## src/rtl/level_meter.sv

```systemverilog
// level_meter: N-segment level meter with instant attack, timed release and bar/dot display.
// Define LEVEL_METER_PEAK_EN to build the peak-hold register, peak FSM and peak dot.
module level_meter #(
    parameter int N           = 16,
    parameter int DECAY_TICKS = 10,
    parameter int HOLD_TICKS  = 100,
    localparam int LW         = $clog2(N + 1)
) (
    input  logic          hz100,
    input  logic          reset,
    input  logic [N-1:0]  in,
    input  logic          mode,
    input  logic          freeze,
    output logic [N-1:0]  out,
    output logic [LW-1:0] level,
    output logic [LW-1:0] peak
);
    localparam int MT = DECAY_TICKS > HOLD_TICKS ? DECAY_TICKS : HOLD_TICKS;
    localparam int CW = $clog2(MT + 1);

    logic [LW-1:0] raw, level_next;
    logic [CW-1:0] dcnt, dcnt_next;
    logic [N-1:0]  pdot;

    always_comb begin
        raw = '0;
        for (int i = 0; i < N; i++)
            if (in[i]) raw = LW'(i + 1);
    end

    always_comb begin
        level_next = level;
        dcnt_next  = dcnt;
        if (!freeze) begin
            if (raw >= level) begin
                level_next = raw;
                dcnt_next  = '0;
            end else if (dcnt == CW'(DECAY_TICKS - 1)) begin
                level_next = level - LW'(1);
                dcnt_next  = '0;
            end else begin
                dcnt_next = dcnt + CW'(1);
            end
        end
    end

    always_ff @(posedge hz100 or posedge reset) begin
        if (reset) begin
            level <= '0;
            dcnt  <= '0;
        end else begin
            level <= level_next;
            dcnt  <= dcnt_next;
        end
    end

`ifdef LEVEL_METER_PEAK_EN
    typedef enum logic [1:0] {TRACK, HOLD, FALL} pstate_t;

    pstate_t       state, state_next;
    logic [CW-1:0] pcnt, pcnt_next;
    logic [LW-1:0] peak_next;

    // A new maximum always wins over the hold/fall progress and restarts HOLD.
    always_comb begin
        state_next = state;
        peak_next  = peak;
        pcnt_next  = pcnt;
        if (!freeze) begin
            if (level_next > peak) begin
                peak_next  = level_next;
                state_next = HOLD;
                pcnt_next  = '0;
            end else begin
                case (state)
                    TRACK: peak_next = level_next;
                    HOLD: begin
                        if (pcnt == CW'(HOLD_TICKS - 1)) begin
                            state_next = FALL;
                            pcnt_next  = '0;
                        end else begin
                            pcnt_next = pcnt + CW'(1);
                        end
                    end
                    FALL: begin
                        if (pcnt == CW'(DECAY_TICKS - 1)) begin
                            pcnt_next = '0;
                            if (peak - LW'(1) <= level_next) begin
                                peak_next  = level_next;
                                state_next = TRACK;
                            end else begin
                                peak_next = peak - LW'(1);
                            end
                        end else begin
                            pcnt_next = pcnt + CW'(1);
                        end
                    end
                    default: state_next = TRACK;
                endcase
            end
        end
    end

    always_ff @(posedge hz100 or posedge reset) begin
        if (reset) begin
            state <= TRACK;
            peak  <= '0;
            pcnt  <= '0;
        end else begin
            state <= state_next;
            peak  <= peak_next;
            pcnt  <= pcnt_next;
        end
    end

    always_comb begin
        pdot = '0;
        for (int i = 0; i < N; i++)
            pdot[i] = (peak > level) && (LW'(i + 1) == peak);
    end
`else
    assign peak = '0;
    assign pdot = '0;
`endif

    always_comb begin
        out = pdot;
        for (int i = 0; i < N; i++)
            if (mode ? (LW'(i + 1) == level) : (LW'(i) < level)) out[i] = 1'b1;
    end
endmodule
```

## config.mk

```make
export PLATFORM = asap7
export DESIGN_NAME = level_meter
export DESIGN_NICKNAME = d
export VERILOG_FILES = /design/src/rtl/level_meter.sv
export SDC_FILE = /design/constraint.sdc
export NUM_CORES = 1
export LEC_CHECK = 0
export ABC_AREA = 1
export BUFFER_PORTS_ARGS = -buffer_cell BUFx2_ASAP7_75t_R
export CAP_MARGIN = 10
export CELL_PAD_IN_SITES_DETAIL_PLACEMENT = 1
export CELL_PAD_IN_SITES_GLOBAL_PLACEMENT = 1
export CORE_MARGIN = 1
export CORE_UTILIZATION = 25
export CORNER = TC
export CTS_BUF_LIST = BUFx16f_ASAP7_75t_R
export CTS_CLUSTER_DIAMETER = 25
export DETAILED_ROUTE_END_ITERATION = 12
export PLACE_DENSITY = 0.58
export SLEW_MARGIN = 10
export SYNTH_ARGS = -nofsm -noshare
export SYNTH_HDL_FRONTEND = slang
export SYNTH_SLANG_ARGS = --single-unit
```

## constraint.sdc

```tcl
# times in ps, capacitances in fF
create_clock -name hz100 -period 790 [get_ports hz100]
set_clock_uncertainty 20 [all_clocks]
set_input_delay 79 -clock hz100 [delete_from_list [all_inputs] [get_ports hz100]]
set_output_delay 79 -clock hz100 [all_outputs]
set_load 10 [all_outputs]
```

# --- After elaboration in Yosys (flattened, before gate mapping) ---
# Index checks and enable logic that the tools add are counted.
op_classes:
  n_mux: 52
  bitwise: 1
  magnitude_cmp: 17
  addsub: 2
  n_reduce_logical: 2
  n_eq_ne: 17
op_table:
  columns: ["operator", "count"]
  rows:
  - ["5-bit 2-to-1 mux", 17]
  - ["4-bit by 5-bit == test with 1-bit output (first input constant)", 8]
  - ["4-bit by 5-bit less-than comparator with 1-bit output (first input constant)", 8]
  - ["1-bit 2-to-1 mux", 33]
  - ["3-bit by 5-bit == test with 1-bit output (first input constant)", 4]
  - ["3-bit by 5-bit less-than comparator with 1-bit output (first input constant)", 4]
  - ["7-bit 2-to-1 mux", 2]
  - ["2-bit by 5-bit == test with 1-bit output (first input constant)", 2]
  - ["1-bit by 5-bit less-than comparator with 1-bit output (first input constant)", 2]
  - ["2-bit by 5-bit less-than comparator with 1-bit output (first input constant)", 2]
  - ["7-bit by 1-bit adder with 7-bit output (second input constant)", 1]
  - ["7-bit by 4-bit == test with 1-bit output (second input constant)", 1]
  - ["1-bit by 5-bit == test with 1-bit output (first input constant)", 1]
  - ["5-bit == test (first input constant)", 1]
  - ["5-bit >= comparator", 1]
  - ["5-bit by 1-bit subtractor with 5-bit output (second input constant)", 1]
  - ["2-bit AND reduction", 1]
  - ["2-bit nonzero test", 1]
  - ["1-bit inverter", 1]
word_totals:
  register_bits: 12
  out_inout_bits: 26

# --- Longest topological paths before layout ---
# Gate-level depths: netlist (run 1).
logic_depth:
  ltp_word: 19
  mapped_depth: 14
  mapped_depth_nobuf: 14

# --- Worst setup path before layout (run 1) ---
# OpenSTA, ideal clock, no wires.
synth_timing:
  path_type: "input-to-reg"
  start: "in in[8]"
  end: "reg dcnt[1]"
  cell_stages: 12
  setup_slack_ps: 402.2
  setup_ps: 20.9
  path_buffers: 0
  required_ps: 749.1
  arrival_ps: 346.9
  cell_sequence: "INVx2 NAND2x2 OR3x1 NAND2x1 XOR2x1 AOI211x1 NAND2x1 NOR2x1 INVx2 OAI21x1 OAI21x1 AND3x2"
synth_via:
  elab_chain_cells: 10
synth_lines:
  columns: ["element", "line", "rtl"]
  rows:
  - ["start: declaration", "11", "input logic [N-1:0] in,"]
  - ["5-bit 2-to-1 mux (8 in a row)", "28", "if (in[i]) raw = LW'(i + 1);"]
  - ["5-bit >= comparator", "35", "if (raw >= level) begin"]
  - ["7-bit 2-to-1 mux", "35", null]
  - ["end signal: assignment", "53", "dcnt <= dcnt_next;"]
  - ["end: declaration", "22", "logic [CW-1:0] dcnt, dcnt_next;"]
# No other way between the ends.
# A chain may end at the register's enable or synchronous reset.

# --- Final worst setup path (run 1) ---
layout_timing:
  start: "reg level[4]"
  end: "out out[11]"
layout_via:
  elab_chain_cells: 3
layout_lines:
  columns: ["element", "line", "rtl"]
  rows:
  - ["start: declaration", "15", "output logic [LW-1:0] level,"]
  - ["start signal: assignment", "52", "level <= level_next;"]
  - ["4-bit by 5-bit less-than comparator with 1-bit output / 4-bit by 5-bit == test with 1-bit output (equally long branches)", "129", "if (mode ? (LW'(i + 1) == level) : (LW'(i) < level)) out[i] = 1'b1;"]
  - ["1-bit 2-to-1 mux * (2 in a row)", "129", null]
  - ["end: declaration", "14", "output logic [N-1:0] out,"]
# Every way passes the cells marked *; elsewhere a longest branch is shown, timed or not.

==> impl_metrics.csv, run 1 <==
group,metric,value,unit
outcome,status,"finished, final reports clean",
layout,drive_above_1_share,0.312,
power,power,0.000238,W
drt,drt-initial-drc-count,39,
critical_path,cp_max_fo,8,
yosys,syn_avg_cell_area,0.107,µm²
clock_tree,post_cts_resized,0,
yosys,synth_seq_cells,12,
drt,m4_length,36,µm
layout,nFillCells,551,
global_route,grt-ovfl-total,0,
global_route,grt_pass1_vias,1792,
floorplan,die_y,11.4,µm
drt,drc,0,
global_route,track_usage,0.0471,
timing,slew_headroom,0.676,
clock_tree,htree_num_levels,1,
floorplan,initial_core_util,0.256,
placement,port_buffers,40,
power,ir_drop,0.00186,V
timing,rsz0062_at_grt,"false",
floorplan,num_rows,34,
critical_path,crit_path_end_kind,"output pin",
drt,routedWlPerCell,1.49,µm
drt,drt_pre_antenna_iters,2,
timing,final_hold_viol_count,0,
clock_tree,cts_inserted_buffers,3,
floorplan,die_w,11.4,µm
timing,setup_viol,0,
flow_run,drv_cap,0,
yosys,synth_top_area_share,0.208,
clock_tree,cts_max_path_buffers,2,
drt,viasPerCell,5.43,
timing,post-route-period-util,0.522,
clock_tree,cts_setup_buffers,0,
power,power.leakage,18.9,nW
yosys,yosys.area.top_type,"DFFASRHQNx1",
clock_tree,clockRootBuffer,"BUFx16f",
critical_path,worstSetupStartpointType,"register",
placement,hpwl,407,µm
yosys,yosysSeqAreaShare,0.208,
drt,via_count,1742,
min_path,worstHoldPathType,"primary input to async pin",
timing,slew_viol_final,0,
floorplan,ios,46,
placement,globalplace.congestion,0.514,
clock_tree,cts_hold_buf,0,
drt,wl_m2,194,µm
drt,dr_wl_m3,224,µm
timing,period_minus_slack,412,ps
yosys,synth.area.top_cells,"DFFASRHQNx1 (21%), NAND2x1 (11%), OAI21x1 (9.6%)",
yosys,syn_area,21.9,µm²
drt,routed_wl,477,µm
critical_path,path_class,"register to output pin",
power,cellPowerDensity,8640,nW/µm²
clock_tree,clock_latency,35,ps
critical_path,worstPathArrival,313,ps
floorplan,coreArea,85.3,µm²
critical_path,cp.required,691,ps
yosys,synth_cell_types,31,
drt,drtAntennaViolNets,0,
yosys,netlist_instances,205,
global_route,grt_max_degree,13,
clock_tree,cts_tree,"built",
floorplan,die_area,129,µm²
layout,antenna_cells,0,
timing,worst_slew_pin_slew,104,ps
clock_tree,clock-sinks,12,
timing,fmax,2.43,GHz
layout,num-nets-final,274,
timing,final.setup.tns,0,ps
layout,area_growth,25.8,%
yosys,yosysWarnings,1,
clock_tree,clk_pin_slew,8,ps
global_route,grt_pass1_wl,795,µm
sequential cells by signal, summed over array words and instances, names as in the netlist:
signal / flops
level: 5
dcnt: 7
per-stage QoR:
stage / util / setup WS (ps) / area [µm²] / std cells / hold slack [ps]
finish: 0.323 / 378 / 27.5 / 321 / 48.2
global route: 0.323 / 361 / 27.5 / 321 / 51.5
CTS: 0.323 / 374 / 27.5 / 321 / 49.6
detailed placement: 0.311 / 353 / 26.5 / 317 / 54.0
global placement: 0.311 / 359 / 26.5 / 317 / 53.6
floorplan: - / 402 / 22.5 / 220 / 50.3
cell families after synthesis:
| group | after synthesis | share of synthesized area |
|---|---|---|
| flip-flops | 12 | 0.208 |
| buffers and inverters | 47 | 0.123 |
| AND/OR/NAND/NOR | 85 | 0.355 |
| XOR/XNOR | 5 | 0.0373 |
| other | 2 | 0.00400 |
| AO/OA/AOI/OAI | 54 | 0.272 |
final timing paths:
| check | depth (start not counted) | slack [ps] | to | from |
|---|---|---|---|---|
| setup / recovery | 7 | 378 | out[11] | level[4]$_DFFE_PP0P_ |
| hold / removal | 2 | 48 | level[1]$_DFFE_PP0P_ | reset |
| setup reg to reg | 8 | 422 | dcnt[3]$_DFFE_PP0N_ | level[2]$_DFFE_PP0P_ |
| hold reg to reg | 2 | 54 | dcnt[0]$_DFFE_PP0N_ | dcnt[0]$_DFFE_PP0N_ |
| max in group asynchronous | 2 | 681 | dcnt[5]$_DFFE_PP0N_ | reset |
| min in group hz100 | 2 | 54 | dcnt[0]$_DFFE_PP0N_ | dcnt[0]$_DFFE_PP0N_ |
report_power, final:
part	switching (W)	internal (W)	total [W]	leakage, nW
sequential	0.0000113	0.0000233	0.0000346	1.89
clock	0.00000860	0.0000265	0.0000351	1.59
combinational	0.000116	0.0000522	0.000168	15.4
Yosys cell counts:
library cell  count
XOR2x2            2
OR3x1             6
TIEHIx1           1
AO32x1            2
INVx4             1
AO22x1            1
NOR2x1           21
BUFx4f            3
AND4x1            1
INVx1            26
NAND2x2           3
OA21x2            1
NAND2x1          28
OAI21x1          18
OA22x2            1
AO221x1           2
AOI21x1          11
INVx3             1
DFFASRHQNx1      12
XNOR2x2           2
AND3x1           10
XOR2x1            1
BUFx2             8
AND3x2            2
OR2x2             1
AOI211x1          1
AND2x2           11
NOR2x2            2
INVx2             8
AO21x1           17
TIELOx1           1
routing by layer:
layer,vias up,track usage,part of all wire
M1,727,-,-
M4,22,0.0125,0.075
M3,63,0.0945,0.47
M7,-,0,0
M5,0,0.0166,0.046
M2,930,0.106,0.41
M6,0,0,0
critical path, stage by stage (launching register included):
cell	delay [ps]
DFFASRHQNx1	81
INVx1	33
NOR2x1	37
NAND2x1	22
OR3x1	33
NAND2x1	14
AND2x2	21
BUFx2	36
cell type report:
cell class	count	area [µm²]	area share
tap	68	1.98	0.0721
clock buffer	3	0.962	0.0350
multi-input combinational	144	14.5	0.528
tie	17	0.744	0.0270
clock inverter	1	0.0583	0.00212
inverter	36	1.76	0.0641
timing repair buffer	40	2.92	0.106
sequential	12	4.55	0.165
cells in the final DEF (no fill, tap or decap), drive strengths merged:
cell type,instances
XNOR2,2
AND3,12
XOR2,3
OR3,6
AO21,17
AO32,2
AOI21,11
NOR2,23
AND4,1
NAND2,31
AND2,11
BUF,43
OR2,1
TIEHI,12
OA21,1
INV,37
AO221,2
TIELO,5
AOI211,1
DFFASRHQN,12
AO22,1
OA22,1
OAI21,18
(Power assumes the default switching activity.)
==> run 2, diff against run 1 <==
- ABC_AREA: 1 -> 0
- clock period: 790 -> 385 ps (I/O delays scaled with it)
==> impl_metrics.csv, run 2 <==
group,metric,value,unit
power,swShare,0.558,
timing,fmax,2.71,GHz
critical_path,worstSetupStartpointType,"register",
placement,placedCellCount,301,
placement,port_buffers,40,
timing,post-route-period-util,0.958,
yosys,synth.area.top_cells,"DFFASRHQNx1 (21%), AO21x1 (6.9%), OA21x2 (5.7%)",
global_route,grt_pass1_vias,1877,
global_route,grt-ovfl-total,0,
critical_path,path_class,"register to register",
layout,top_regs,"dcnt x7, level x5",
timing,worst_slew_pin_slew,103,ps
timing,slew_viol_final,0,
floorplan,num_rows,34,
placement,hpwl,425,µm
drt,top_layer,"M5",
min_path,worstHoldPathType,"primary input to async pin",
clock_tree,cts_inserted_buffers,3,
timing,slew_headroom,0.679,
drt,m4_length,35,µm
placement,globalplace.congestion,0.535,
floorplan,die_y,11.3,µm
critical_path,reg2reg_depth,7,
clock_tree,cts_setup_buffers,0,
layout,largest_register,"dcnt",
outcome,status,"finished, final reports clean",
layout,layout_commonest_cell,"BUFx2",
floorplan,ios,46,
global_route,track_usage,0.0509,
layout,area_growth,27.5,%
layout,fin_cells,305,
drt,drtAntennaViolNets,0,
power,ir_drop,0.00413,V
yosys,synth_cell_types,35,
clock_tree,post_cts_resized,0,
critical_path,reg2reg_to,"level[0]$_DFFE_PP0P_",
yosys,yosys.area.top_type,"DFFASRHQNx1",
layout,post-route-util,0.326,
layout,layout.cells.most_common_list,"BUFx2 (40), INVx1 (18), AO21x1 (17), NOR2x1 (13)",
yosys,yosysSeqAreaShare,0.210,
floorplan,coreArea,84.8,µm²
timing,period_minus_slack,369,ps
timing,final_hold_viol_count,0,
timing,final.setup.tns,0,ps
layout,largest_register_ff_count,7,
global_route,grt_pass1_wl,852,µm
clock_tree,cts_tree,"built",
critical_path,reg2reg_from,"level[3]$_DFFE_PP0P_",
layout,finish.instance_area,27.6,µm²
layout,drive_above_1_share,0.380,
drt,routedWlPerCell,1.70,µm
yosys,synth_ff_type,"DFFASRHQNx1",
power,p_clk_frac,0.138,
layout,num-nets-final,258,
clock_tree,htree_num_levels,1,
drt,viasPerCell,6.12,
drt,via_count,1867,
power,p_int,0.000230,W
yosys,yosysMostFrequentCell,"INVx1",
floorplan,initial_core_util,0.256,
yosys,synth_top_area_share,0.210,
clock_tree,cts_hold_buf,0,
power,cellPowerDensity,18800,nW/µm²
critical_path,crit_path_end_kind,"register",
yosys,synthArstFlopShare,1.00,
power,switchingPower,0.000290,W
floorplan,die_area,128,µm²
layout,antenna_cells,0,
timing,setup_viol,0,
clock_tree,clock_latency,35,ps
drt,drt-initial-drc-count,51,
drt,routed_wl,520,µm
placement,placed_cell_area,26.6,µm²
yosys,netlist_instances,187,
drt,dr_wl_m3,239,µm
floorplan,die_w,11.3,µm
yosys,yosysWarnings,1,
yosys,synth_seq_cells,12,
critical_path,reg2reg_slack,16,ps
power,seqPwrFrac,0.141,
critical_path,worstPathArrival,377,ps
clock_tree,clock-sinks,12,
power,power.leakage,19.2,nW
clock_tree,clockRootBuffer,"BUFx16f",
timing,rsz0062_at_grt,"false",
flow_run,drv_cap,0,
layout,nFillCells,549,
yosys,syn_area,21.7,µm²
critical_path,cp.required,393,ps
critical_path,cp_max_fo,7,
yosys,synth.top_cells.by_count,"INVx1 (19), AO21x1 (17), BUFx2 (15)",
clock_tree,clk_pin_slew,9,ps
drt,wl_m2,221,µm
drt,drc,0,
yosys,syn_avg_cell_area,0.116,µm²
global_route,grt_max_degree,21,
clock_tree,cts_max_path_buffers,2,
drt,drt_pre_antenna_iters,3,
power,p_comb_frac,0.720,
==> run 2: through the flow <==
step	setup slack [ps]	total power (W)	hold WS, ps
after global routing	5.61	0.000538	11.8
final	16.2	0.000521	7.60
after global placement	13.2	0.000451	46.2
after floorplan	16.0	0.000387	22.1
after detailed placement	11.8	0.000451	47.2
after CTS	16.3	0.000524	8.77
==> run 2: worst max path at each step <==
| stage | from | to | slack, ps |
|---|---|---|---|
| finish | level[3]$_DFFE_PP0P_ | level[0]$_DFFE_PP0P_ | 16 |
| global route | level[3]$_DFFE_PP0P_ | level[0]$_DFFE_PP0P_ | 6 |
| CTS | level[3]$_DFFE_PP0P_ | level[0]$_DFFE_PP0P_ | 16 |
| detailed placement | in[13] | level[0]$_DFFE_PP0P_ | 12 |
| global placement | in[13] | level[0]$_DFFE_PP0P_ | 13 |
| floorplan | level[3]$_DFFE_PP0P_ | level[0]$_DFFE_PP0P_ | 16 |
==> run 2: cell type report <==
cell class | instances | area (µm²) | share of cell area
timing repair buffer | 47 | 3.53 | 0.128
clock inverter | 1 | 0.0583 | 0.00211
clock buffer | 3 | 0.962 | 0.0348
inverter | 20 | 0.904 | 0.0327
sequential | 12 | 4.55 | 0.165
tie | 17 | 0.744 | 0.0269
multi-input combinational | 137 | 14.9 | 0.539
tap | 68 | 1.98 | 0.0718
==> run 2: logic make-up (layout without fill, tap and decap cells) <==
| group | Yosys count | after routing | synth area share |
|---|---|---|---|
| AND/OR/NAND/NOR | 70 | 70 | 0.303 |
| AO/OA/AOI/OAI | 64 | 64 | 0.362 |
| buffers and inverters | 36 | 71 | 0.0983 |
| flip-flops | 12 | 12 | 0.210 |
| XOR/XNOR | 3 | 3 | 0.0222 |
| other | 2 | 17 | 0.00404 |
==> run 2: worst max-delay path: stages, from the launching register on <==
cell	delay (ps)
DFFASRHQNx1	83
INVx2	21
OR3x1	31
OA31x2	30
OR4x1	39
AO221x1	51
OA211x2	49
AO221x2	36
==> run 2: per-layer routing <==
layer / GRT usage / vias to the layer above
M7: 0 / -
M6: 0 / 0
M5: 0.0203 / 0
M4: 0.0167 / 22
M3: 0.0957 / 72
M2: 0.117 / 1016
M1: - / 757
==> run 2: power groups by stage <==
| stage | Sequential, W | Combinational, W | Clock, W |
|---|---|---|---|
| final | 0.0000736 | 0.000375 | 0.0000721 |
| after floorplan | 0.0000667 | 0.000320 | 0 |
| after global placement | 0.0000742 | 0.000377 | 0 |
| after CTS | 0.0000738 | 0.000378 | 0.0000727 |
| after detailed placement | 0.0000739 | 0.000377 | 0 |
| after global routing | 0.0000754 | 0.000389 | 0.0000739 |
==> run 3, diff against run 2 <==
- clock period: 385 -> 360 ps (I/O delays scaled with it)
==> impl_metrics.csv, run 3 (synthesis results as in run 2) <==
group,metric,value,unit
clock_tree,clock_latency,35,ps
floorplan,ios,46,
clock_tree,cts_hold_buf,0,
placement,hpwl,436,µm
timing,setup_viol,0,
drt,routed_wl,531,µm
placement,dp_slack,14.8,ps
global_route,grt-ovfl-total,0,
clock_tree,clock-sinks,12,
power,swShare,0.552,
layout,largest_register_ff_count,7,
critical_path,reg2reg_depth,7,
placement,port_buffers,40,
clock_tree,htree_num_levels,1,
floorplan,coreArea,84.8,µm²
critical_path,reg2reg_to,"level[0]$_DFFE_PP0P_",
drt,drtAntennaViolNets,0,
layout,top_regs,"dcnt x7, level x5",
clock_tree,cts_inserted_buffers,3,
layout,drive_above_1_share,0.398,
min_path,worstHoldPathType,"primary input to async pin",
clock_tree,cts_tree,"built",
flow_run,drv_cap,0,
layout,antenna_cells,0,
layout,layout_commonest_cell,"BUFx2",
timing,fmax,2.91,GHz
power,cellPowerDensity,20200,nW/µm²
power,p_int,0.000256,W
timing,final_hold_viol_count,0,
power,p_comb_frac,0.731,
layout,layout.cells.most_common_list,"BUFx2 (40), INVx1 (18), AO21x1 (17), NOR2x1 (13), BUFx3 (13)",
layout,finish.instance_area,28.3,µm²
timing,rsz0062_at_grt,"false",
critical_path,crit_buf_inv,1,
outcome,status,"finished, final reports clean",
global_route,grt_pass1_vias,1813,
layout,num-nets-final,265,
global_route,grt_pass1_wl,844,µm
drt,m4_length,33,µm
power,seqPwrFrac,0.133,
timing,worst_slew_pin_slew,103,ps
power,switchingPower,0.000315,W
floorplan,die_y,11.3,µm
drt,routedWlPerCell,1.70,µm
critical_path,cp.required,356,ps
floorplan,die_w,11.3,µm
floorplan,initial_core_util,0.256,
clock_tree,clockRootBuffer,"BUFx16f",
critical_path,reg2reg_slack,17,ps
critical_path,slowest_stage,"DFFASRHQNx1",
drt,top_layer,"M5",
layout,largest_register,"dcnt",
clock_tree,cts_max_path_buffers,2,
clock_tree,clk_pin_slew,9,ps
floorplan,die_area,128,µm²
critical_path,crit_start,"level[3]$_DFFE_PP0P_",
timing,fin_ws,16.8,ps
critical_path,max_stage_delay,78,ps
drt,dr_wl_m3,250,µm
critical_path,cp_top_family,"compound AO/OA/AOI/OAI gates",
placement,placed_cell_area,27.2,µm²
critical_path,worstSetupStartpointType,"register",
drt,drt-initial-drc-count,60,
critical_path,path_class,"register to register",
power,p_clk_frac,0.136,
timing,slew_headroom,0.679,
timing,period_minus_slack,343,ps
timing,post-route-period-util,0.953,
drt,viasPerCell,6.01,
critical_path,reg2reg_from,"level[3]$_DFFE_PP0P_",
drt,wl_m2,228,µm
critical_path,cp_cell_sequence,"INVx3 > OR3x1 > OA31x2 > OR4x1 > AO221x1 > NAND2x1 > AO221x2",
critical_path,worstPathArrival,340,ps
power,power.leakage,20.4,nW
critical_path,cp_max_fo,5,
drt,drc,0,
layout,area_growth,30.7,%
drt,drt_pre_antenna_iters,3,
timing,timing.hold.ws,4.95,ps
floorplan,num_rows,34,
placement,globalplace.congestion,0.532,
timing,final.setup.tns,0,ps
critical_path,crit_path_end_kind,"register",
timing,slew_viol_final,0,
drt,via_count,1875,
global_route,grt_max_degree,21,
global_route,track_usage,0.0509,
power,ir_drop,0.00462,V
## run 3: changes by cell type in the layout (fill, tap and decap cells not counted)
| cell | change |
|---|---|
| INVx2 | -1 |
| BUFx6f | +1 |
| INVx3 | +1 |
| BUFx3 | +6 |
## run 3: power groups by stage
stage	combinational [W]	clock, W	sequential [W]
after CTS	0.000415	0.0000776	0.0000789
final	0.000417	0.0000775	0.0000759
after floorplan	0.000343	0	0.0000717
after detailed placement	0.000414	0	0.0000792
after global routing	0.000432	0.0000790	0.0000778
after global placement	0.000414	0	0.0000793
## run 3: worst register-to-register path: cells and delay by family, from the launching register on
family	cells	stage delay, ps
buffers and inverters	1	17
AO/OA/AOI/OAI	3	112
AND/OR/NAND/NOR	3	98
flip-flops	1	78
## run 3: layout make-up
class,instances,area [µm²]
well taps,68,1.98
multi-input cells,137,14.9
clock inverters,1,0.0583
fillers,538,56.5
clock buffers,3,0.962
repair buffers,54,4.20
inverters,20,0.919
tie cells,17,0.744
flip-flops and latches,12,4.55
## run 3: repair_timing
action,in CTS,in global routing
setup endpoints to repair,0,1
resized for setup,0,0
setup buffers,0,1
## run 3: routing by layer
layer  vias up  track usage
M1         771            -
M3          69       0.0959
M6           0            0
M5           0       0.0163
M7           -            0
M2        1013        0.120
M4          22       0.0170
## run 3: worst max-delay path by stage
stage,cells after the start,slack (ps),to
finish,7,17,level[0]$_DFFE_PP0P_
global route,7,7,level[0]$_DFFE_PP0P_
CTS,6,2,out[10]
detailed placement,9,15,level[1]$_DFFE_PP0P_
global placement,7,17,level[0]$_DFFE_PP0P_
floorplan,8,-3,level[0]$_DFFE_PP0P_
## run 3: metrics by stage
step                      std cells  total power (W)  utilization
final                           312         0.000571        0.334
after global routing            312         0.000589        0.334
after CTS                       311         0.000571        0.333
after detailed placement        307         0.000493        0.321
after global placement          307         0.000493        0.321
after floorplan                 202         0.000415            -
